$ cat config.mk
export PLATFORM = ihp-sg13g2
export DESIGN_NAME = hash_stream_out
export DESIGN_NICKNAME = d
export VERILOG_FILES = /design/src/rtl/hash_stream_out_pkg.sv /design/src/rtl/hash_stream_out_fifo.sv /design/src/rtl/hash_stream_out.sv
export SDC_FILE = /design/constraint.sdc
export NUM_CORES = 2
export LEC_CHECK = 0
export ABC_AREA = 0
export BUFFER_PORTS_ARGS = -buffer_cell sg13g2_buf_2
export CAP_MARGIN = 15
export CORE_MARGIN = 25
export CORE_UTILIZATION = 62
export CTS_CLUSTER_DIAMETER = 40
export DETAILED_ROUTE_END_ITERATION = 10
export GPL_ROUTABILITY_DRIVEN = 0
export PLACE_DENSITY = 0.85
export RECOVER_POWER = 50
export SLEW_MARGIN = 30
export SYNTH_ARGS = -nofsm -noshare
export SYNTH_HDL_FRONTEND = slang
export SYNTH_HIERARCHICAL = 1
export SYNTH_SLANG_ARGS = --single-unit
export TNS_END_PERCENT = 5
$ cat constraint.sdc
create_clock -name clk -period 2.75 [get_ports clk]
set_input_delay 0.275 -clock clk [delete_from_list [all_inputs] [get_ports clk]]
set_output_delay 0.275 -clock clk [all_outputs]
set_load 0.005 [all_outputs]
$ cat src/rtl/hash_stream_out_pkg.sv
// Shared widths and serializer state type for the hash output stage.
package hash_stream_out_pkg;

  localparam int HASH_W = 128;
  localparam int WORD_W = 32;
  localparam int BEATS  = HASH_W / WORD_W;

  typedef enum logic {
    IDLE = 1'b0,
    SEND = 1'b1
  } ser_state_e;

endpackage

$ cat src/rtl/hash_stream_out_fifo.sv
// Synchronous hash FIFO with a registered show-ahead head word.
module hash_fifo
  import hash_stream_out_pkg::*;
#(
  parameter int DEPTH = 8,
  parameter int WIDTH = HASH_W
) (
  input  logic                     clk,
  input  logic                     rst,
  input  logic                     push,
  input  logic                     pop,
  input  logic [WIDTH-1:0]         wdata,
  output logic [WIDTH-1:0]         rdata,
  output logic                     full,
  output logic                     empty,
  output logic [$clog2(DEPTH):0]   level
);

  localparam int AW = $clog2(DEPTH);

  logic [WIDTH-1:0] mem [DEPTH];
  logic [AW-1:0]    wr_ptr_q, wr_ptr_d;
  logic [AW-1:0]    rd_ptr_q, rd_ptr_d;
  logic [AW:0]      count_q, count_d;
  logic [WIDTH-1:0] head_q;
  logic             do_push, do_pop;

  assign full    = (count_q == (AW+1)'(DEPTH));
  assign empty   = (count_q == '0);
  assign level   = count_q;
  assign rdata   = head_q;
  assign do_pop  = pop && !empty;
  assign do_push = push && (!full || do_pop);

  always_comb begin
    wr_ptr_d = wr_ptr_q;
    rd_ptr_d = rd_ptr_q;
    count_d  = count_q;
    if (do_push) wr_ptr_d = wr_ptr_q + AW'(1);
    if (do_pop)  rd_ptr_d = rd_ptr_q + AW'(1);
    case ({do_push, do_pop})
      2'b10:   count_d = count_q + (AW+1)'(1);
      2'b01:   count_d = count_q - (AW+1)'(1);
      default: count_d = count_q;
    endcase
  end

  always_ff @(posedge clk) begin
    if (do_push) mem[wr_ptr_q] <= wdata;
  end

  // Head register tracks the word at the next read pointer; a write landing
  // on that slot this edge is forwarded since the array still holds old data.
  always_ff @(posedge clk) begin
    if (rst) begin
      wr_ptr_q <= '0;
      rd_ptr_q <= '0;
      count_q  <= '0;
      head_q   <= '0;
    end else begin
      wr_ptr_q <= wr_ptr_d;
      rd_ptr_q <= rd_ptr_d;
      count_q  <= count_d;
      if (do_push && (wr_ptr_q == rd_ptr_d)) head_q <= wdata;
      else                                   head_q <= mem[rd_ptr_d];
    end
  end

endmodule

$ cat src/rtl/hash_stream_out.sv
// Captures validator hashes into a FIFO (dropping on overflow) and streams
// each one out as four 32-bit beats, most significant word first.
module hash_stream_out
  import hash_stream_out_pkg::*;
#(
  parameter int DEPTH  = 8,
  parameter int DROP_W = 16
) (
  input  logic                     clk,
  input  logic                     rst,
  input  logic                     i_valid,
  input  logic [HASH_W-1:0]        i_hash,
  output logic                     o_valid,
  input  logic                     o_ready,
  output logic [WORD_W-1:0]        o_data,
  output logic                     o_last,
  output logic [$clog2(DEPTH):0]   o_level,
  output logic [DROP_W-1:0]        o_drop_count
);

  ser_state_e         state_q, state_d;
  logic [1:0]         beat_q, beat_d;
  logic [HASH_W-1:0]  shift_q, shift_d;
  logic [DROP_W-1:0]  drop_q, drop_d;

  logic               fifo_push, fifo_pop, fifo_full, fifo_empty;
  logic [HASH_W-1:0]  fifo_rdata;
  logic               hs, last_hs, drop;

  hash_fifo #(.DEPTH(DEPTH), .WIDTH(HASH_W)) u_fifo (
    .clk   (clk),
    .rst   (rst),
    .push  (fifo_push),
    .pop   (fifo_pop),
    .wdata (i_hash),
    .rdata (fifo_rdata),
    .full  (fifo_full),
    .empty (fifo_empty),
    .level (o_level)
  );

  assign hs        = (state_q == SEND) && o_ready;
  assign last_hs   = hs && (beat_q == 2'(BEATS - 1));
  // Pop decision only looks at registered FIFO state, so a same-cycle push
  // into an empty FIFO can never be popped straight through.
  assign fifo_pop  = !fifo_empty && ((state_q == IDLE) || last_hs);
  assign fifo_push = i_valid && (!fifo_full || fifo_pop);
  assign drop      = i_valid && !fifo_push;

  assign o_valid = (state_q == SEND);
  assign o_last  = (state_q == SEND) && (beat_q == 2'(BEATS - 1));
  assign o_data  = (state_q == SEND) ? shift_q[HASH_W-1 -: WORD_W] : '0;
  assign o_drop_count = drop_q;

  always_comb begin
    state_d = state_q;
    beat_d  = beat_q;
    shift_d = shift_q;
    drop_d  = drop_q;

    if (drop && (drop_q != '1)) drop_d = drop_q + DROP_W'(1);

    case (state_q)
      IDLE: begin
        if (fifo_pop) begin
          state_d = SEND;
          beat_d  = '0;
          shift_d = fifo_rdata;
        end
      end
      SEND: begin
        if (last_hs) begin
          beat_d = '0;
          if (fifo_pop) begin
            shift_d = fifo_rdata;
          end else begin
            state_d = IDLE;
            shift_d = '0;
          end
        end else if (hs) begin
          beat_d  = beat_q + 2'd1;
          shift_d = {shift_q[HASH_W-WORD_W-1:0], {WORD_W{1'b0}}};
        end
      end
      default: state_d = IDLE;
    endcase
  end

  always_ff @(posedge clk) begin
    if (rst) begin
      state_q <= IDLE;
      beat_q  <= '0;
      shift_q <= '0;
      drop_q  <= '0;
    end else begin
      state_q <= state_d;
      beat_q  <= beat_d;
      shift_q <= shift_d;
      drop_q  <= drop_d;
    end
  end

endmodule

Yosys cells after proc, flatten, opt, wreduce, memory -nomap -nowiden
Memories as Yosys holds them, arrays and structs flattened. A register that Yosys moved wholly into a read port is not among the register bits.
Cells that the tools add are included.
{"block": "op_classes", "n_bitwise": 1, "muxes": 17, "reduce_logical": 18, "eq_ne": 7, "add_sub_neg": 6}
{"op": "2-to-1 mux 128 bit", "n": 4}
{"op": "case mux 128 bit (2 select lines)", "n": 1}
{"op": "2-to-1 mux 32 bit", "n": 1}
{"op": "adder 16 x 1 -> 16 bit (second input constant)", "n": 1}
{"op": "inequality test 16 bit (second input constant)", "n": 1}
{"op": "logical AND 1 bit", "n": 9}
{"op": "case mux 4 bit (2 select lines)", "n": 1}
{"op": "adder 3 x 1 -> 3 bit (second input constant)", "n": 2}
{"op": "2-to-1 mux 2 bit", "n": 3}
{"op": "adder 4 x 1 -> 4 bit (second input constant)", "n": 1}
{"op": "== test 2 bit (second input constant)", "n": 2}
{"op": "== test 4 bit (second input constant)", "n": 1}
{"op": "logical NOT 4 bit", "n": 1}
{"op": "2-to-1 mux 1 bit", "n": 4}
{"op": "case mux 2 bit (2 select lines)", "n": 1}
{"op": "subtractor 4 x 1 -> 4 bit (second input constant)", "n": 1}
{"op": "logical NOT 1 bit", "n": 3}
{"op": "logical OR 1 bit", "n": 3}
{"op": "2-to-1 mux 3 bit", "n": 1}
{"op": "inequality test 3 x 1 -> 1 bit (second input constant)", "n": 1}
{"op": "adder 2 x 1 -> 2 bit (second input constant)", "n": 1}
{"op": "== test 2 x 1 -> 1 bit (second input constant)", "n": 1}
{"op": "inequality test 2 bit (second input constant)", "n": 1}
{"op": "case mux 1 bit (2 select lines)", "n": 1}
{"op": "3 further kinds", "n": 3}
{"block": "word_totals", "ff_bits": 157, "elab_cells": 57, "memories": 1, "mem_bits_rw": 1024, "out_inout_bits": 54, "inputBits": 132}
{"name": "u_fifo.mem", "words": 8, "word_bits": 128, "read_ports": 1, "rd_ports_with_merged_regs": 1, "write_ports": 1, "line": "hash_stream_out_fifo.sv:21", "source": "logic [WIDTH-1:0] mem [DEPTH];"}

Depth between registers and ports, before layout
{"block": "depth", "ltp_word": 9, "ltp_mapped": 18, "ltp_nobuf": 11}

By module
Netlist, hierarchy kept.
{"module": "hash_fifo", "seq_area_each_um2": 56925.0, "cells_each": 5006, "area_each_um2": 106453.3, "n_inst": 1}
{"module": "hash_stream_out", "seq_area_each_um2": 7201.4, "cells_each": 746, "area_each_um2": 12976.6, "n_inst": 1}

Worst setup path before layout
No wires, ideal clock.
{"block": "synth_path", "path_type": "input to register", "start": "in o_ready", "end": "mem u_fifo/mem[7][100] (netlist name)", "slack_ns": 0.732, "n_path_buf": 8, "stages": 16, "setup_time_ns": 0.122, "required_time_ns": 2.628, "t_arrival_ns": 1.895, "path_cell_list": "and3_1 -> nor2_1 -> buf_2 -> buf_2 -> buf_2 -> nor2_1 -> buf_8 -> inv_2 -> nand3_1 -> and3_2 -> buf_4 -> and3_2 -> buf_2 -> buf_4 -> buf_4 -> mux2_1"}
{"block": "synth_between", "elab_chain_len": 9, "elab_cells_between_ends": 11, "cone_classes": "2 x mux; 9 x reduce/logical"}
{"element": "start, declared", "line": "hash_stream_out.sv:14", "source": "input logic o_ready,"}
{"element": "logical AND 1 bit (*)", "line": "hash_stream_out.sv:42", "source": "assign hs = (state_q == SEND) && o_ready;"}
{"element": "logical AND 1 bit (*)", "line": "hash_stream_out.sv:43", "source": "assign last_hs = hs && (beat_q == 2'(BEATS - 1));"}
{"element": "logical OR 1 bit (*)", "line": "hash_stream_out.sv:46", "source": "assign fifo_pop = !fifo_empty && ((state_q == IDLE) || last_hs);"}
{"element": "logical AND 1 bit (*)", "line": "hash_stream_out.sv:46"}
{"element": "net fifo_pop", "line": "hash_stream_out.sv:26", "source": "logic fifo_push, fifo_pop, fifo_full, fifo_empty;"}
{"element": "logical OR 1 bit or logical AND 1 bit (tied branches)", "line": "hash_stream_out.sv:47, hash_stream_out_fifo.sv:32"}
{"element": "logical AND 1 bit or logical OR 1 bit (tied branches)", "line": "hash_stream_out.sv:47, hash_stream_out_fifo.sv:33"}
{"element": "logical AND 1 bit (*)", "line": "hash_stream_out_fifo.sv:33", "source": "assign do_push = push && (!full || do_pop);"}
{"element": "2-to-1 mux 1 bit (*)", "line": "hash_stream_out_fifo.sv:49", "source": "if (do_push) mem[wr_ptr_q] <= wdata;"}
{"element": "2-to-1 mux 1 bit (not written as such) (*)", "line": "hash_stream_out_fifo.sv:49"}
{"element": "end, declared", "line": "hash_stream_out_fifo.sv:21"}
The timed path passes the listed nets; every way through them passes the cells marked *.

Final worst setup path
{"block": "layout_path", "start": "reg u_fifo.count_q[0] (netlist: u_fifo/level[0])", "end": "mem u_fifo/mem[1][87] (netlist name)"}
{"block": "layout_between", "elab_chain_len": 8, "elab_cells_between_ends": 12, "cone_classes": "1 x eq/ne; 2 x mux; 9 x reduce/logical"}
{"element": "start, declared", "line": "hash_stream_out_fifo.sv:24", "source": "logic [AW:0] count_q, count_d;"}
{"element": "start signal, assigned", "line": "hash_stream_out_fifo.sv:63", "source": "count_q <= count_d;"}
{"element": "logical NOT 4 bit (*)", "line": "hash_stream_out_fifo.sv:29", "source": "assign empty = (count_q == '0);"}
{"element": "net fifo_empty", "line": "hash_stream_out.sv:26"}
{"element": "logical NOT 1 bit (*)", "line": "hash_stream_out.sv:46"}
{"element": "logical AND 1 bit (*)", "line": "hash_stream_out.sv:46"}
{"element": "net fifo_pop", "line": "hash_stream_out.sv:26"}
{"element": "logical OR 1 bit or logical AND 1 bit (tied branches)", "line": "hash_stream_out.sv:47, hash_stream_out_fifo.sv:32"}
{"element": "logical AND 1 bit or logical OR 1 bit (tied branches)", "line": "hash_stream_out.sv:47, hash_stream_out_fifo.sv:33"}
{"element": "logical AND 1 bit (*)", "line": "hash_stream_out_fifo.sv:33"}
{"element": "2-to-1 mux 1 bit (*)", "line": "hash_stream_out_fifo.sv:49"}
{"element": "2-to-1 mux 1 bit (not written as such) (*)", "line": "hash_stream_out_fifo.sv:49"}
Marked as above.

==> results.ini <==
[cells_and_area]
drive_gt1_share_pct = 11.00
final_nets = 8071
area_growth_pct = 25.34
diodes = 0
final_cells = 8102

[power]
p_seq_share_pct = 45.1
pwr-share-clk_pct = 37.1
p_switching_mw = 17.47
p_int_mw = 57.23
power_leakage_nw = 4022
switching_share_pct = 23.39
comb_power_share_pct = 17.8
power.density_nw_per_um2 = 499.0
ir_drop_mv = 22.71

[routing]
firstDrtPassIters = 5
drtAntennaViolNets = 0
drt_iter0_markers = 4887
vias_per_cell = 6.520
wl_um = 279500
avgRoutedWirePerCell_um = 34.49
dr_total_vias = 52826
drc = 0

[logic_synthesis]
ys_top_cells_by_area = dfrbpq_1, mux2_1, o21ai_1
synth_seq_area_share_pct = 53.69
synth.cell_area_um2 = 119400
synth_top_area_share_pct = 53.69
synth.avg_cell_area_um2 = 20.76
yosysTopAreaCell = dfrbpq_1
synth-seq-cells = 1309
ys_types = 41
ys_warn_count = 4
synthCells = 5752

[setup_path]
rr_worst_depth = 12
worstSetupEndpointType = flip-flop
cpPeakStageDelay_ns = 0.36
critPathSlowestCell = buf_1
cp_max_fo = 8
crit_end = u_fifo/mem[1][87]
path_class = reg2reg
cpMostUsedCell = buf_1
r2r_slack_ns = 0.14
cp_cell_sequence = or4_1, inv_16, nor2_1, buf_1, inv_2, nand3_1, and3_1, nand2_1, buf_1, buf_16, buf_2, mux2_1
crit_start = u_fifo/level[0]
r2r-start = u_fifo/level[0]
r2r-end = u_fifo/mem[1][87]
worstPathArrival_ns = 2.91
critPathRequiredTime_ns = 3.05
cp-start-kind = flip-flop

[clock_tree]
cts_num_sinks = 1309
cts-buffers-inserted = 320
clk_pin_slew_ns = 0.02
cts_buffer_depth = 4
cts_tree = done
worstSkewPairLatency_ns = 0.43
cts-root-buf = buf_16
h-tree-depth = 6

[floorplanning]
start_util_pct = 62.69
die-area_um2 = 239000
ioPinCount = 186
fp.dieH_um = 488.9
core_um2 = 190500
n_tap_cell = 0
die_w_um = 488.9
row_count = 115

[sta]
rsz0062_at_grt = no
finalCriticalPeriod_ns = 2.607
max_freq_mhz = 383.7
finalCritPeriodShare_pct = 94.78
fin_ws_ns = 0.1435
worstMarginPinSlew_ns = 0.6100
tns_ns = 0
hold_viol_final = 0
max_slew_margin_pct = 75.67
setup_viol = 0
drv_fanout = 1
finalMaxSlewViolations = 0
fin_worst_skew_ns = 0.01233

[flow_run]
max_cap_viol_count = 0

[placed_design]
place_hpwl_um = 183600
dp_cells = 7489
numPortBuffers = 185
preCtsSetupSlack_ns = 0.1564

[outcome]
status = complete, but fails checks
failed_checks = max-fanout violations

[global_route]
grt_max_degree = 17
track_usage_pct = 14.74
grt_pass1_wl_um = 414400
grt_overflow_total = 0
grt_pass1_vias = 52551
antenna_found_initial = 1

[hold_path]
hold_path.class = in2reg

## stage by stage
stage | instance area, um^2 | power [mW] | hold slack, ns | utilization (%)
2_1_floorplan | 128900 | 42.25 | 0.2672 | -
3_3_place_gp | 130300 | 45.16 | 0.2790 | 68.40
3_5_place_dp | 130300 | 45.80 | 0.2832 | 68.40
4_1_cts | 150000 | 74.05 | 0.0007327 | 78.73
5_1_grt | 149700 | 76.74 | 0.003529 | 78.58
6_report | 149700 | 74.70 | 0.09269 | 78.58
## power groups by stage
stage / logic, mW / registers, mW / clock network, mW
3_5_place_dp: 12.1 / 33.7 / 0
6_report: 13.3 / 33.7 / 27.7
3_3_place_gp: 11.7 / 33.5 / 0
4_1_cts: 12.9 / 33.6 / 27.6
2_1_floorplan: 9.49 / 32.8 / 0
5_1_grt: 14.3 / 33.9 / 28.5
## area by class of cell
class / instances / area [um^2]
Tie cell: 1309 / 9500
Clock inverter: 98 / 736.6
Fill cell: 6099 / 40800
Sequential cell: 1309 / 64130
Multi-Input combinational cell: 3539 / 46250
Inverter: 271 / 1508
Clock buffer: 387 / 16900
Timing Repair Buffer: 1189 / 10680
## state kept, by name, summed over array words and instances (netlist names)
name / count
u_fifo/mem: 1024
shift_q: 128
u_fifo/rdata: 128
o_drop_count: 16
u_fifo/level: 4
u_fifo/rd_ptr_q: 3
u_fifo/wr_ptr_q: 3
beat_q: 2
o_valid: 1
## worst min-delay path by stage
stage	endpoint	startpoint	cells after the start
floorplan	shift_q[0]	u_fifo/rdata[0]	2
global placement	shift_q[27]	u_fifo/rdata[27]	2
detailed placement	shift_q[27]	u_fifo/rdata[27]	2
CTS	u_fifo/mem[3][77]	i_hash[77]	2
global route	u_fifo/mem[7][77]	i_hash[77]	2
finish	u_fifo/mem[1][40]	i_hash[40]	2
## cells in the final DEF, fill, tap and decap left out, types with 4 or more instances in the layout
cell	count
xnor2_1	6
nor2b_1	136
and3_1	6
dfrbpq_1	1309
nand2_1	49
dlygate4sd3_1	125
buf_16	358
and2_1	40
nor3_2	188
a21o_1	4
buf_8	53
nand2b_1	258
buf_2	197
inv_2	36
tiehi	1309
a22oi_1	128
inv_1	306
nand4_1	5
a221oi_1	227
buf_4	20
nand3_1	48
o21ai_1	400
buf_1	823
and4_1	4
inv_4	26
mux2_1	1283
a21oi_1	312
nor2_1	248
nor3_1	171
or3_1	4
## timing repair
item / 4_1_cts / 5_1_grt
endpoints found under the setup margin: 0 / 48
hold endpoints to repair: 172 / 0
hold buffers: 125 / 0
setup buffers: 0 / 3
resized for setup: 0 / 1
## synthesized netlist by cell type (all sizes together)
library cell	number
a21o	5
a21oi	315
a221oi	227
a22oi	128
and2	40
and3	8
and4	5
buf	631
dfrbpq	1309
inv	271
mux2	1283
nand2	50
nand2b	258
nand3	48
nand3b	1
nand4	5
nor2	249
nor2b	136
nor3	359
nor4	3
o21ai	400
or2	2
or3	6
or4	2
tiehi	2
xnor2	6
xor2	3
## routing by layer
metal	vias to the layer above	global-route usage, %	routed length (um)
Metal1	24551	-	-
Metal2	24680	37.64	140400
Metal3	3484	20.74	108800
Metal4	111	2.441	29580
Metal5	-	0	660
## critical path: cells and delay by family (launching register included)
family	cells	cell delay, ns
flops	1	0.26
simple gates	5	0.98
buf+inv	6	1.06
mux	1	0.18
## cell families after synthesis
family                 synth area share, %
AO/OA/AOI/OAI                        9.438
XOR/XNOR                            0.1094
buffers and inverters                7.522
flip-flops                           53.69
multiplexers                         19.49
other                              0.01215
AND/OR/NAND/NOR                      9.734
Power figures use the tool's default switching activity.
